$ cat config.mk
export PLATFORM = ihp-sg13g2
export DESIGN_NAME = par_uart_tx
export DESIGN_NICKNAME = d
export VERILOG_FILES = /design/src/rtl/par_pkg.sv /design/src/rtl/par_fifo.sv /design/src/rtl/par_uart_tx.sv
export SDC_FILE = /design/constraint.sdc
export NUM_CORES = 1
export LEC_CHECK = 0
export ABC_CLOCK_PERIOD_IN_PS = 2770
export BUFFER_PORTS_ARGS = -buffer_cell sg13g2_buf_2
export CAP_MARGIN = 10
export CORE_MARGIN = 20
export CORE_UTILIZATION = 40
export DETAILED_ROUTE_END_ITERATION = 8
export SLEW_MARGIN = 20
export SYNTH_ARGS = -nofsm -noshare
export SYNTH_HDL_FRONTEND = slang
export SYNTH_SLANG_ARGS = --single-unit
$ cat constraint.sdc
create_clock -name clk -period 2.77 [get_ports clk]
set_input_delay 0.4155 -clock clk [delete_from_list [all_inputs] [get_ports clk]]
set_output_delay 0.4155 -clock clk [all_outputs]
set_load 0.02 [all_outputs]
$ cat src/rtl/par_pkg.sv
// Shared types and constants for the parallel-output UART transmitter slice.
package par_pkg;

    typedef enum logic [2:0] {
        IDLE   = 3'd0,
        START  = 3'd1,
        DATA   = 3'd2,
        PARITY = 3'd3,
        STOP   = 3'd4
    } uart_state_t;

    localparam int UART_DATA_BITS = 8;

endpackage

$ cat src/rtl/par_fifo.sv
// Synchronous show-ahead byte FIFO; pointers carry an extra wrap bit for full/empty.
module par_fifo
    import par_pkg::*;
#(
    parameter int FIFO_DEPTH = 16
) (
    input  logic                      clk,
    input  logic                      rst_n,
    input  logic                      push,
    input  logic                      pop,
    input  logic [UART_DATA_BITS-1:0] din,
    output logic [UART_DATA_BITS-1:0] dout,
    output logic                      empty,
    output logic                      full
);

    localparam int AW = $clog2(FIFO_DEPTH);

    logic [AW:0]               wr_ptr;
    logic [AW:0]               rd_ptr;
    logic [UART_DATA_BITS-1:0] mem [FIFO_DEPTH];
    logic                      wr_en;
    logic                      rd_en;

    always_comb begin
        empty = (wr_ptr == rd_ptr);
        full  = (wr_ptr[AW] != rd_ptr[AW]) && (wr_ptr[AW-1:0] == rd_ptr[AW-1:0]);
        rd_en = pop && !empty;
        // A write into a full FIFO is fine when the head leaves at the same edge.
        wr_en = push && (!full || rd_en);
        dout  = mem[rd_ptr[AW-1:0]];
    end

    always_ff @(posedge clk or negedge rst_n) begin
        if (!rst_n) begin
            wr_ptr <= '0;
            rd_ptr <= '0;
        end else begin
            if (wr_en) wr_ptr <= wr_ptr + 1'b1;
            if (rd_en) rd_ptr <= rd_ptr + 1'b1;
        end
    end

    always_ff @(posedge clk) begin
        if (wr_en) mem[wr_ptr[AW-1:0]] <= din;
    end

endmodule

$ cat src/rtl/par_uart_tx.sv
// 8N1 UART transmitter fed from the core's parallel output strobe via a byte FIFO.
// Define PAR_UART_TX_PARITY_EN to add an even-parity bit between data and stop.
module par_uart_tx
    import par_pkg::*;
#(
    parameter int CLK_DIV    = 104,
    parameter int FIFO_DEPTH = 16
) (
    input  logic       clk,
    input  logic       rst_n,
    input  logic [7:0] par_output_port,
    input  logic       par_output_signal,
    output logic       uart_tx,
    output logic       tx_busy,
    output logic       fifo_full,
    output logic       overflow
);

    localparam int            BW        = $clog2(CLK_DIV);
    localparam logic [BW-1:0] BAUD_LAST = BW'(CLK_DIV - 1);
    localparam logic [2:0]    LAST_BIT  = 3'(UART_DATA_BITS - 1);

    uart_state_t               state;
    logic [BW-1:0]             baud_cnt;
    logic [2:0]                bit_idx;
    logic [UART_DATA_BITS-1:0] shreg;
    logic                      bit_end;
    logic                      fifo_empty;
    logic                      fifo_pop;
    logic                      fifo_push;
    logic [UART_DATA_BITS-1:0] fifo_dout;
`ifdef PAR_UART_TX_PARITY_EN
    logic                      parity_bit;
`endif

    par_fifo #(
        .FIFO_DEPTH(FIFO_DEPTH)
    ) u_fifo (
        .clk  (clk),
        .rst_n(rst_n),
        .push (fifo_push),
        .pop  (fifo_pop),
        .din  (par_output_port),
        .dout (fifo_dout),
        .empty(fifo_empty),
        .full (fifo_full)
    );

    always_comb begin
        bit_end   = (baud_cnt == BAUD_LAST);
        // End of STOP with data waiting pops straight into the next START.
        fifo_pop  = !fifo_empty && ((state == IDLE) || ((state == STOP) && bit_end));
        fifo_push = par_output_signal && (!fifo_full || fifo_pop);
        tx_busy   = (state != IDLE) || !fifo_empty;
    end

    always_ff @(posedge clk or negedge rst_n) begin
        if (!rst_n) begin
            state    <= IDLE;
            baud_cnt <= '0;
            bit_idx  <= '0;
            shreg    <= '0;
            uart_tx  <= 1'b1;
            overflow <= 1'b0;
`ifdef PAR_UART_TX_PARITY_EN
            parity_bit <= 1'b0;
`endif
        end else begin
            if (par_output_signal && !fifo_push) overflow <= 1'b1;

            if (fifo_pop) begin
                state    <= START;
                baud_cnt <= '0;
                bit_idx  <= '0;
                shreg    <= fifo_dout;
                uart_tx  <= 1'b0;
`ifdef PAR_UART_TX_PARITY_EN
                parity_bit <= ^fifo_dout;
`endif
            end else begin
                case (state)
                    IDLE: begin
                        baud_cnt <= '0;
                        uart_tx  <= 1'b1;
                    end
                    START: begin
                        if (bit_end) begin
                            baud_cnt <= '0;
                            state    <= DATA;
                            uart_tx  <= shreg[0];
                        end else begin
                            baud_cnt <= baud_cnt + 1'b1;
                        end
                    end
                    DATA: begin
                        if (bit_end) begin
                            baud_cnt <= '0;
                            bit_idx  <= bit_idx + 3'd1;
                            if (bit_idx == LAST_BIT) begin
`ifdef PAR_UART_TX_PARITY_EN
                                state   <= PARITY;
                                uart_tx <= parity_bit;
`else
                                state   <= STOP;
                                uart_tx <= 1'b1;
`endif
                            end else begin
                                shreg   <= {1'b0, shreg[UART_DATA_BITS-1:1]};
                                uart_tx <= shreg[1];
                            end
                        end else begin
                            baud_cnt <= baud_cnt + 1'b1;
                        end
                    end
`ifdef PAR_UART_TX_PARITY_EN
                    PARITY: begin
                        if (bit_end) begin
                            baud_cnt <= '0;
                            state    <= STOP;
                            uart_tx  <= 1'b1;
                        end else begin
                            baud_cnt <= baud_cnt + 1'b1;
                        end
                    end
`endif
                    STOP: begin
                        if (bit_end) begin
                            baud_cnt <= '0;
                            state    <= IDLE;
                        end else begin
                            baud_cnt <= baud_cnt + 1'b1;
                        end
                        uart_tx <= 1'b1;
                    end
                    default: begin
                        state    <= IDLE;
                        baud_cnt <= '0;
                        uart_tx  <= 1'b1;
                    end
                endcase
            end
        end
    end

endmodule

Word level (Yosys, flattened, before mapping)
Memories as Yosys holds them, arrays and structs flattened.
Index checks and enable logic that the tools add are counted.
{"block": "word_totals", "mem_bits_rw": 128, "n_memories": 1, "output_inout_bits": 4, "inputBits": 11, "word_cells": 73, "reg_bits": 33}
{"block": "classes", "eq_ne": 14, "n_mux": 23, "reduce_logical": 23, "addsub": 4}
{"memory": "u_fifo.mem", "depth": 16, "word_bits": 8, "rd": 1, "rd_ports_with_merged_regs": 0, "wr": 1, "line_no": "par_fifo.sv:21", "rtl": "logic [UART_DATA_BITS-1:0] mem [FIFO_DEPTH];"}
{"op": "8-bit two-way mux", "count": 4}
{"op": "3-bit two-way mux", "count": 8}
{"op": "7-bit two-way mux", "count": 3}
{"op": "3-bit by 2-bit inequality test with 1-bit output (second input constant)", "count": 4}
{"op": "3-bit case mux with 4 select lines", "count": 1}
{"op": "5-bit by 1-bit adder with 5-bit output (second input constant)", "count": 2}
{"op": "7-bit by 1-bit adder with 7-bit output (second input constant)", "count": 1}
{"op": "7-bit equality test (second input constant)", "count": 1}
{"op": "1-bit logical AND", "count": 7}
{"op": "3-bit equality test (second input constant)", "count": 2}
{"op": "1-bit two-way mux", "count": 6}
{"op": "5-bit equality test", "count": 1}
{"op": "5-bit AND reduction", "count": 1}
{"op": "4-bit equality test", "count": 1}
{"op": "1-bit logical OR", "count": 4}
{"op": "2-bit by 1-bit inequality test with 1-bit output (second input constant)", "count": 2}
{"op": "2-bit AND reduction", "count": 2}
{"op": "2-bit nonzero test", "count": 2}
{"op": "3-bit by 1-bit adder with 3-bit output (second input constant)", "count": 1}
{"op": "3-bit by 1-bit equality test with 1-bit output (second input constant)", "count": 1}
{"op": "3-bit by 2-bit equality test with 1-bit output (second input constant)", "count": 1}
{"op": "1-bit zero test", "count": 3}
{"op": "3-bit zero test", "count": 1}
{"op": "3-bit AND reduction", "count": 1}
{"op": "4 further kinds", "count": 4}

Logic depth before layout (Yosys ltp)
Gate-level depths: netlist of the first run.
{"block": "depth", "word_depth": 9, "mapped_depth": 9, "mapped_depth_nobuf": 5}

Modules after synthesis
Synthesis of the first run repeated with hierarchy kept, for this count alone.
{"block": "hier_totals", "cells_unflattened": 579, "area_unflattened_um2": 14533.0}
{"mod": "par_fifo", "area_per_inst_um2": 12375.7, "instances": 1, "seq_area_each_um2": 6760.5, "cells_per_inst": 459}
{"mod": "par_uart_tx", "area_per_inst_um2": 2157.2, "instances": 1, "seq_area_each_um2": 1126.7, "cells_per_inst": 120}

Least setup slack after synthesis of the first run
Ideal clock, no wire load.
{"block": "synth_path", "path_type": "register to output", "start": "register u_fifo.wr_ptr[1]", "end": "output port tx_busy", "path_stages_with_launch": 6, "slack_ns": 1.461, "t_arrival_ns": 0.893, "path_cell_list": "dfrbpq_1 -> buf_2 -> xor2_1 -> nor4_2 -> nand2_1 -> or4_1"}
{"block": "synth_between", "elab_chain_len": 3}
{"element": "start: declaration", "line_no": "par_fifo.sv:19", "rtl": "logic [AW:0] wr_ptr;"}
{"element": "start signal: assignment", "line_no": "par_fifo.sv:39", "rtl": "if (wr_en) wr_ptr <= wr_ptr + 1'b1;"}
{"element": "5-bit equality test", "line_no": "par_fifo.sv:26", "rtl": "empty = (wr_ptr == rd_ptr);"}
{"element": "1-bit zero test", "line_no": "par_uart_tx.sv:54", "rtl": "tx_busy = (state != IDLE) || !fifo_empty;"}
{"element": "1-bit logical OR", "line_no": "par_uart_tx.sv:54"}
{"element": "end: declaration", "line_no": "par_uart_tx.sv:14", "rtl": "output logic tx_busy,"}
Every way passes these cells.

Worst setup path after layout of the first run
{"block": "layout_path", "start": "register baud_cnt[4]", "end": "memory u_fifo.mem[7][6]"}
{"block": "layout_between", "elab_chain_len": 9}
{"element": "start: declaration", "line_no": "par_uart_tx.sv:24", "rtl": "logic [BW-1:0] baud_cnt;"}
{"element": "start signal: assignment", "line_no": "par_uart_tx.sv:92", "rtl": "baud_cnt <= baud_cnt + 1'b1;"}
{"element": "start signal: assignment", "line_no": "par_uart_tx.sv:112", "rtl": "baud_cnt <= baud_cnt + 1'b1;"}
{"element": "start signal: assignment", "line_no": "par_uart_tx.sv:131", "rtl": "baud_cnt <= baud_cnt + 1'b1;"}
{"element": "7-bit equality test *", "line_no": "par_uart_tx.sv:50", "rtl": "bit_end = (baud_cnt == BAUD_LAST);"}
{"element": "1-bit logical AND *", "line_no": "par_uart_tx.sv:52", "rtl": "fifo_pop = !fifo_empty && ((state == IDLE) || ((state == STOP) && bit_end));"}
{"element": "1-bit logical OR *", "line_no": "par_uart_tx.sv:52"}
{"element": "1-bit logical AND *", "line_no": "par_uart_tx.sv:52"}
{"element": "1-bit logical OR or 1-bit logical AND (tied branches)", "line_no": "par_uart_tx.sv:53, par_fifo.sv:28"}
{"element": "1-bit logical AND or 1-bit logical OR (tied branches)", "line_no": "par_uart_tx.sv:53, par_fifo.sv:30"}
{"element": "1-bit logical AND *", "line_no": "par_fifo.sv:30", "rtl": "wr_en = push && (!full || rd_en);"}
{"element": "1-bit two-way mux *", "line_no": "par_fifo.sv:45", "rtl": "if (wr_en) mem[wr_ptr[AW-1:0]] <= din;"}
{"element": "1-bit two-way mux (implied by the code) *", "line_no": "par_fifo.sv:45"}
{"element": "end: declaration", "line_no": "par_fifo.sv:21"}
Every way passes the cells marked *; elsewhere a longest branch is shown, timed or not.

==> reports/metrics.yaml, run 1 <==
number_of_fill_cells_in_the_layout: 1847
groute.usage.overall_pct: 6.10
cp_max_fanout: 8
yosys_warnings: 1
power_density_mw_per_mm2: 566
worst_r2r_path_depth: 6
design.die.area_sq_mm: 0.0517
min_path_type: "input pin to flip-flop"
avgViaCountPerCell: 6.16
slew_headroom_pct: 63.6
switching_fraction_pct: 19.8
cells_on_worst_hold_path: 2
critPathCaptureType: "flip-flop"
wire_per_inst_um: 30.7
routabilityCongestion: 0.473
drc_errors: 0
critical_path.n_buffers_inverters: 1
critical_path.top_delay_family: "compound AO/OA/AOI/OAI gates"
fanout_violations: 1
crit_chain: "nand2b_1 -> or3_1 -> a21oi_2 -> buf_1 -> o21ai_1 -> mux2_1"
yosysTopAreaCellShare_pct: 56.2
routed-wl-metal4_um: 211
yosys.cell_types.count: 34
clock_sinks: 161
ctsLongestPathBuffers: 3
critical_path.reg2reg.endpoint: "u_fifo.mem[7][6]$_DFFE_PP_"
power_frac_comb_pct: 19.7
cts_post_setup_buffers_inserted: 0
number_of_well_tap_cells_placed: 0
clock_tree_from_tritoncts: "built"
critical_path_slowest_stage_cell: "sg13g2_o21ai_1"
clock_share_of_power_pct: 26.7
critical_path.max_stage_delay_ps: 720
worstPathArrival_ps: 2300
grt_pass1_vias: 5106
worstSetupStartpoint: "baud_cnt[4]$_DFF_PN0_"
finClkSkew_ps: 4.31
numPortBuffers: 14
cts_made_buffers: 49
antenna_cells: 0
finalCriticalPeriod_ps: 2050
dieHeight_um: 227
die_width_um: 227
finalCoreUtilization_pct: 48.1
p_sw_mw: 1.83
syn_inst: 573
hold_viol: 0
cell_internal_pwr_mw: 7.42
crit-reg2reg-launch: "baud_cnt[4]$_DFF_PN0_"
ir_worst_vdd_mv: 5.34
yosysSeqAreaShare_pct: 56.2
final_max_slew_viol_count: 0
hold_path_startpoint: "par_output_port[3]"
metal3_wirelength_um: 10500
antenna_found_initial: 0
worst_skew_pair_latency_ps: 370
cts-htree-levels: 5
synth-main-ff-cell: "sg13g2_dfrbpq_1"
via_count: 4624
final_net_count: 763
setup_viol_count_final: 0
mappedNetlistArea_sq_mm: 0.0140
timing.critical_path.from_type: "flip-flop"
yosysTopAreaCell: "sg13g2_dfrbpq_1"
initial_utilization_pct: 41.4
syn2layout_area_growth_pct: 16.3
critical_setup_path_class: "flip-flop to flip-flop"
power_frac_seq_pct: 53.6
flip_flop_and_latch_count_after_synthesis: 161
max_slew.worst_pin.slew_ps: 912
grt_pass1_wl_um: 35900
post_detailed_placement_half_perimeter_wirelength_um: 16800
row_count: 48
final.period_utilization_pct: 74.1
reported_leakage_power_nw: 1220
firstDrtPassIters: 4
boundaryPins: 15
detail_route.iter0.violations: 154
std_cell_core_area_sq_mm: 0.0340
metal2_length_um: 12300
max_cap_violations: 0
grt_start_max_net_pins: 17
clkTransAtPathRegs_ps: 20
min_delay_worst_endpoint: "u_fifo.mem[8][3]$_DFFE_PP_"
reg2reg_setup_slack_ps: 720
wl_um: 23100
syn-mean-instance-area_sq_um: 24.5
synth.top_cells.by_area: "sg13g2_dfrbpq_1, sg13g2_mux2_1, sg13g2_mux4_1"
share_of_final_layout_standard_cells_stronger_than_drive_strength_1_pct: 8.79
cts_resized: 0
fmaxAchievable_mhz: 487
route.antenna.remaining_nets: 0
violated_checks: "max-fanout violations"
clk_root_buffer_cell: "sg13g2_buf_8"
hold_buffers: 0
seqCellArea_sq_mm: 0.00789
run_status: "finished with violations"
grt_setup_unrepaired: "no"
area_of_the_multi_input_gates_sq_mm: 0.00549
overflow: 0
worst-endpoint-required_ps: 3020
fin_setup_tns_ps: 0
[worst max-delay path by stage]
stage	endpoint	slack, ps	cells past startpoint
final	u_fifo.mem[7][6]$_DFFE_PP_	720	6
after global routing	u_fifo.mem[7][3]$_DFFE_PP_	550	6
after CTS	u_fifo.mem[7][2]$_DFFE_PP_	690	6
after detailed placement	u_fifo.mem[7][2]$_DFFE_PP_	730	6
after global placement	u_fifo.mem[1][6]$_DFFE_PP_	790	7
after floorplan	tx_busy	1460	5
[Yosys cell counts (2+ instances only)]
| library cell | n |
|---|---|
| sg13g2_dfrbpq_1 | 161 |
| sg13g2_mux2_1 | 144 |
| sg13g2_buf_1 | 33 |
| sg13g2_mux4_1 | 32 |
| sg13g2_nor2_1 | 28 |
| sg13g2_o21ai_1 | 25 |
| sg13g2_nand2_1 | 21 |
| sg13g2_a22oi_1 | 17 |
| sg13g2_buf_4 | 17 |
| sg13g2_xnor2_1 | 15 |
| sg13g2_buf_2 | 11 |
| sg13g2_nor3_1 | 9 |
| sg13g2_xor2_1 | 8 |
| sg13g2_nor2b_1 | 7 |
| sg13g2_a21oi_1 | 6 |
| sg13g2_inv_1 | 5 |
| sg13g2_nand2b_1 | 5 |
| sg13g2_nand4_1 | 5 |
| sg13g2_and3_1 | 3 |
| sg13g2_or2_1 | 3 |
| sg13g2_and2_1 | 2 |
| sg13g2_buf_8 | 2 |
| sg13g2_nand3_1 | 2 |
| sg13g2_nand3b_1 | 2 |
[cell families (layout without fill, tap and decap cells)]
group | count (synthesis) | after routing | share of synthesized area [%]
buffers and inverters | 68 | 119 | 4.70
other | 1 | 128 | 0.0517
XOR/XNOR | 23 | 23 | 2.38
multiplexers | 176 | 176 | 27.3
AND/OR/NAND/NOR | 93 | 93 | 5.81
AO/OA/AOI/OAI | 51 | 51 | 3.61
flip-flops | 161 | 161 | 56.2
[registers in the layout (all words and copies together), names as in the netlist]
signal and cells:
baud_cnt 7, bit_idx 3, overflow 1, shreg 8, state 3, u_fifo.mem 128
u_fifo.rd_ptr 5, u_fifo.wr_ptr 5, uart_tx 1
[stage by stage]
stage	power, mW	cell area (sq um)	setup WS, ps	cells	hold WS [ps]
2_1_floorplan	6.37	15000	1460	700	268
3_3_place_gp	6.72	14800	788	701	280
3_5_place_dp	6.80	14800	732	701	281
4_1_cts	9.29	16300	690	751	222
5_1_grt	9.61	16300	555	751	216
6_report	9.25	16300	717	751	246
[cell usage in the layout, fill, tap and decap left out, drive strengths merged]
cell,count
inv,6
nand3b,2
and2,2
a21oi,7
nor2,28
dfrbpq,161
nor4,2
xnor2,15
nand3,2
and3,3
nand2b,6
or3,1
mux2,144
nand2,21
a22oi,17
nor2b,7
and4,1
or4,1
nor3,9
xor2,8
a21o,1
a221oi,1
nand4,5
o21ai,25
buf,113
tiehi,128
mux4,32
or2,3
[final cells by class]
| cell class | instances | area share (%) |
|---|---|---|
| multi-input combinational | 343 | 33.6 |
| timing repair buffer | 64 | 3.00 |
| inverter | 5 | 0.167 |
| tie | 128 | 5.69 |
| clock buffer | 49 | 9.21 |
| sequential | 161 | 48.3 |
| clock inverter | 1 | 0.0333 |
[power by group through the flow]
stage	sequential (mW)	combinational [mW]	clock, mW
2_1_floorplan	4.80	1.57	0
3_3_place_gp	4.95	1.77	0
3_5_place_dp	4.99	1.81	0
4_1_cts	4.97	1.82	2.49
5_1_grt	5.05	1.96	2.60
6_report	4.96	1.82	2.47
[routing by layer]
| layer | vias up | share of wire [%] | global-route usage [%] |
|---|---|---|---|
| Metal1 | 2442 | - | - |
| Metal2 | 2138 | 53 | 14.5 |
| Metal3 | 40 | 45 | 10.3 |
| Metal4 | 4 | 0.91 | 0 |
| Metal5 | - | 0.40 | 0.0672 |
Note: power is estimated with default switching activity, not from simulation.
==> run 2: changes to the inputs <==
--- a/config.mk
+++ b/config.mk
@@ -5,7 +5,7 @@
 export SDC_FILE = /design/constraint.sdc
 export NUM_CORES = 1
 export LEC_CHECK = 0
-export ABC_CLOCK_PERIOD_IN_PS = 2770
+export ABC_CLOCK_PERIOD_IN_PS = 1770
 export BUFFER_PORTS_ARGS = -buffer_cell sg13g2_buf_2
 export CAP_MARGIN = 10
 export CORE_MARGIN = 20
==> constraint.sdc (replaced) <==
create_clock -name clk -period 1.77 [get_ports clk]
set_input_delay 0.2655 -clock clk [delete_from_list [all_inputs] [get_ports clk]]
set_output_delay 0.2655 -clock clk [all_outputs]
set_load 0.02 [all_outputs]
==> reports/metrics.yaml, run 2 (synthesis gave the netlist of run 1 again) <==
design.die.area_sq_mm: 0.0517  # unchanged
largest_register_ffs: 128  # unchanged
reg2reg_setup_slack_ps: 110  # was 720 ps
setup_viol_count_final: 0  # unchanged
dieHeight_um: 227  # unchanged
critical_setup_path_class: "flip-flop to output port"  # was flip-flop to flip-flop
worstPathArrival_ps: 1400  # was 2300 ps
fmaxAchievable_mhz: 602
route.antenna.remaining_nets: 0  # unchanged
antenna_found_initial: 0  # unchanged
grt_pass1_vias: 5195  # was 5,106
wl_um: 23200  # was 23,100 um
critPathCaptureType: "output port"  # was flip-flop
reported_leakage_power_nw: 1210  # was 1220 nW
syn2layout_area_growth_pct: 17.8  # was 16.3%
run_status: "finished with violations"  # unchanged
power_density_mw_per_mm2: 875  # was 566 mW/mm^2
clkTransAtPathRegs_ps: 20  # about the same
routed-wl-metal4_um: 484  # was 211 um
grt_setup_unrepaired: "no"  # unchanged
max_cap_violations: 0  # unchanged
boundaryPins: 15  # unchanged
overflow: 0  # unchanged
ir_worst_vdd_mv: 7.47  # was 5.34 mV
finalCriticalPeriod_ps: 1660
groute.usage.overall_pct: 6.16  # was 6.10%
post_detailed_placement_half_perimeter_wirelength_um: 16800  # about the same
drc_errors: 0  # unchanged
worst_skew_pair_latency_ps: 370  # about the same
fanout_violations: 1  # unchanged
hold_viol: 0  # unchanged
number_of_fill_cells_in_the_layout: 1828  # was 1,847
final.period_utilization_pct: 93.9
fin_ws_ps: 108  # was 717 ps
avgViaCountPerCell: 6.12  # was 6.16
ctsLongestPathBuffers: 3  # unchanged
metal3_wirelength_um: 10500  # about the same
firstDrtPassIters: 4  # unchanged
cp_max_fanout: 7  # was 8
die_width_um: 227  # unchanged
clock_tree_from_tritoncts: "built"  # unchanged
layout_common_cells: "sg13g2_dfrbpq_1, sg13g2_mux2_1, sg13g2_tiehi"  # unchanged
clk_root_buffer_cell: "sg13g2_buf_8"  # unchanged
std_cell_core_area_sq_mm: 0.0340  # unchanged
finClkSkew_ps: 5.30  # was 4.31 ps
detail_route.iter0.violations: 161  # was 154
share_of_final_layout_standard_cells_stronger_than_drive_strength_1_pct: 10.3  # was 8.79%
cts-htree-levels: 5  # unchanged
number_of_well_tap_cells_placed: 0  # unchanged
cts_made_buffers: 49  # unchanged
detailedPlace.worstSlack_ps: 85.5  # was 732 ps
grt_start_max_net_pins: 17  # unchanged
violated_checks: "max-fanout violations"  # unchanged
worst-endpoint-required_ps: 1500  # was 3020 ps
max_slew.worst_pin.slew_ps: 481  # was 912 ps
routabilityCongestion: 0.468  # was 0.473
grt_pass1_wl_um: 36100  # was 35,900 um
final_net_count: 788  # was 763
min_path_type: "input pin to asynchronous set/reset pin"  # was input pin to flip-flop
row_count: 48  # unchanged
metal2_length_um: 12200  # was 12,300 um
via_count: 4746  # was 4,624
antenna_cells: 0  # unchanged
mostFrequentLayoutCell: "sg13g2_dfrbpq_1"  # unchanged
final_max_slew_viol_count: 0  # unchanged
clock_sinks: 161  # unchanged
wire_per_inst_um: 29.9  # was 30.7 um
numPortBuffers: 14  # unchanged
initial_utilization_pct: 41.4  # unchanged
timing.critical_path.from_type: "flip-flop"  # unchanged
slew_headroom_pct: 80.8  # was 63.6%
fin_setup_tns_ps: 0  # unchanged
==> run 2: cell count changes in the layout (fill, tap and decap cells not counted) <==
cell | previous run | this run
sg13g2_buf_1 | 50 | 62
sg13g2_buf_2 | 14 | 27
sg13g2_dfrbpq_2 | 0 | 1
sg13g2_dfrbpq_1 | 161 | 160
==> run 2: power by group <==
group | internal [mW] | switching [mW]
combinational | 1.80 | 1.05
clock | 2.68 | 1.18
sequential | 7.14 | 0.635
total | 11.6 | 2.86
==> run 2: worst paths after layout <==
| path | from | to | depth (start not counted) |
|---|---|---|---|
| hold reg to reg | overflow$_DFFE_PN0P_ | overflow$_DFFE_PN0P_ | 1 |
| setup / recovery | u_fifo.rd_ptr[2]$_DFFE_PN0P_ | tx_busy | 5 |
| min in group clk | par_output_port[1] | u_fifo.mem[9][1]$_DFFE_PP_ | 2 |
| setup reg to reg | u_fifo.rd_ptr[2]$_DFFE_PN0P_ | u_fifo.mem[8][1]$_DFFE_PP_ | 8 |
| max in group asynchronous | rst_n | baud_cnt[5]$_DFF_PN0_ | 3 |
| hold / removal | rst_n | state[2]$_DFFE_PN0P_ | 1 |
==> run 2: final cells by class <==
cell class	instances	area, sq um	area share, %
sequential	161	7890	47.7
timing repair buffer	89	695	4.20
multi-input combinational	343	5490	33.2
clock inverter	1	5.44	0.0329
clock buffer	49	1500	9.09
inverter	5	27.2	0.165
tie	128	929	5.62
==> run 2: layer usage <==
layer / vias up / part of all wire (%) / global-route usage (%)
Metal1: 2488 / - / -
Metal2: 2207 / 53 / 15.1
Metal3: 51 / 45 / 10.1
Metal4: 0 / 2.1 / 0
Metal5: - / 0 / 0
==> run 2: critical path, cell delays in order, from the launching register on <==
cell and delay [ps]:
sg13g2_dfrbpq_1 260, sg13g2_xor2_1 120, sg13g2_nor4_2 210, sg13g2_nand2_1 140
sg13g2_or4_1 190, sg13g2_buf_2 110
==> run 2: repair_timing <==
| item | CTS | global route |
|---|---|---|
| cloned | 0 | 0 |
| setup buffers | 0 | 2 |
| hold buffers | 0 | 0 |
| gates resized for setup | 1 | 0 |
| endpoints found under the setup margin | 2 | 1 |
==> run 2: stage by stage <==
stage | cells | cell area (sq um) | hold WS, ps | power [mW] | util, %
after global routing | 776 | 16500 | 77.3 | 15.1 | 48.7
after global placement | 724 | 15000 | 272 | 10.5 | 44.2
after floorplan | 700 | 15000 | 268 | 9.97 | -
after detailed placement | 724 | 15000 | 276 | 10.6 | 44.2
final | 776 | 16500 | 98.5 | 14.5 | 48.7
after CTS | 774 | 16500 | 76.1 | 14.5 | 48.7
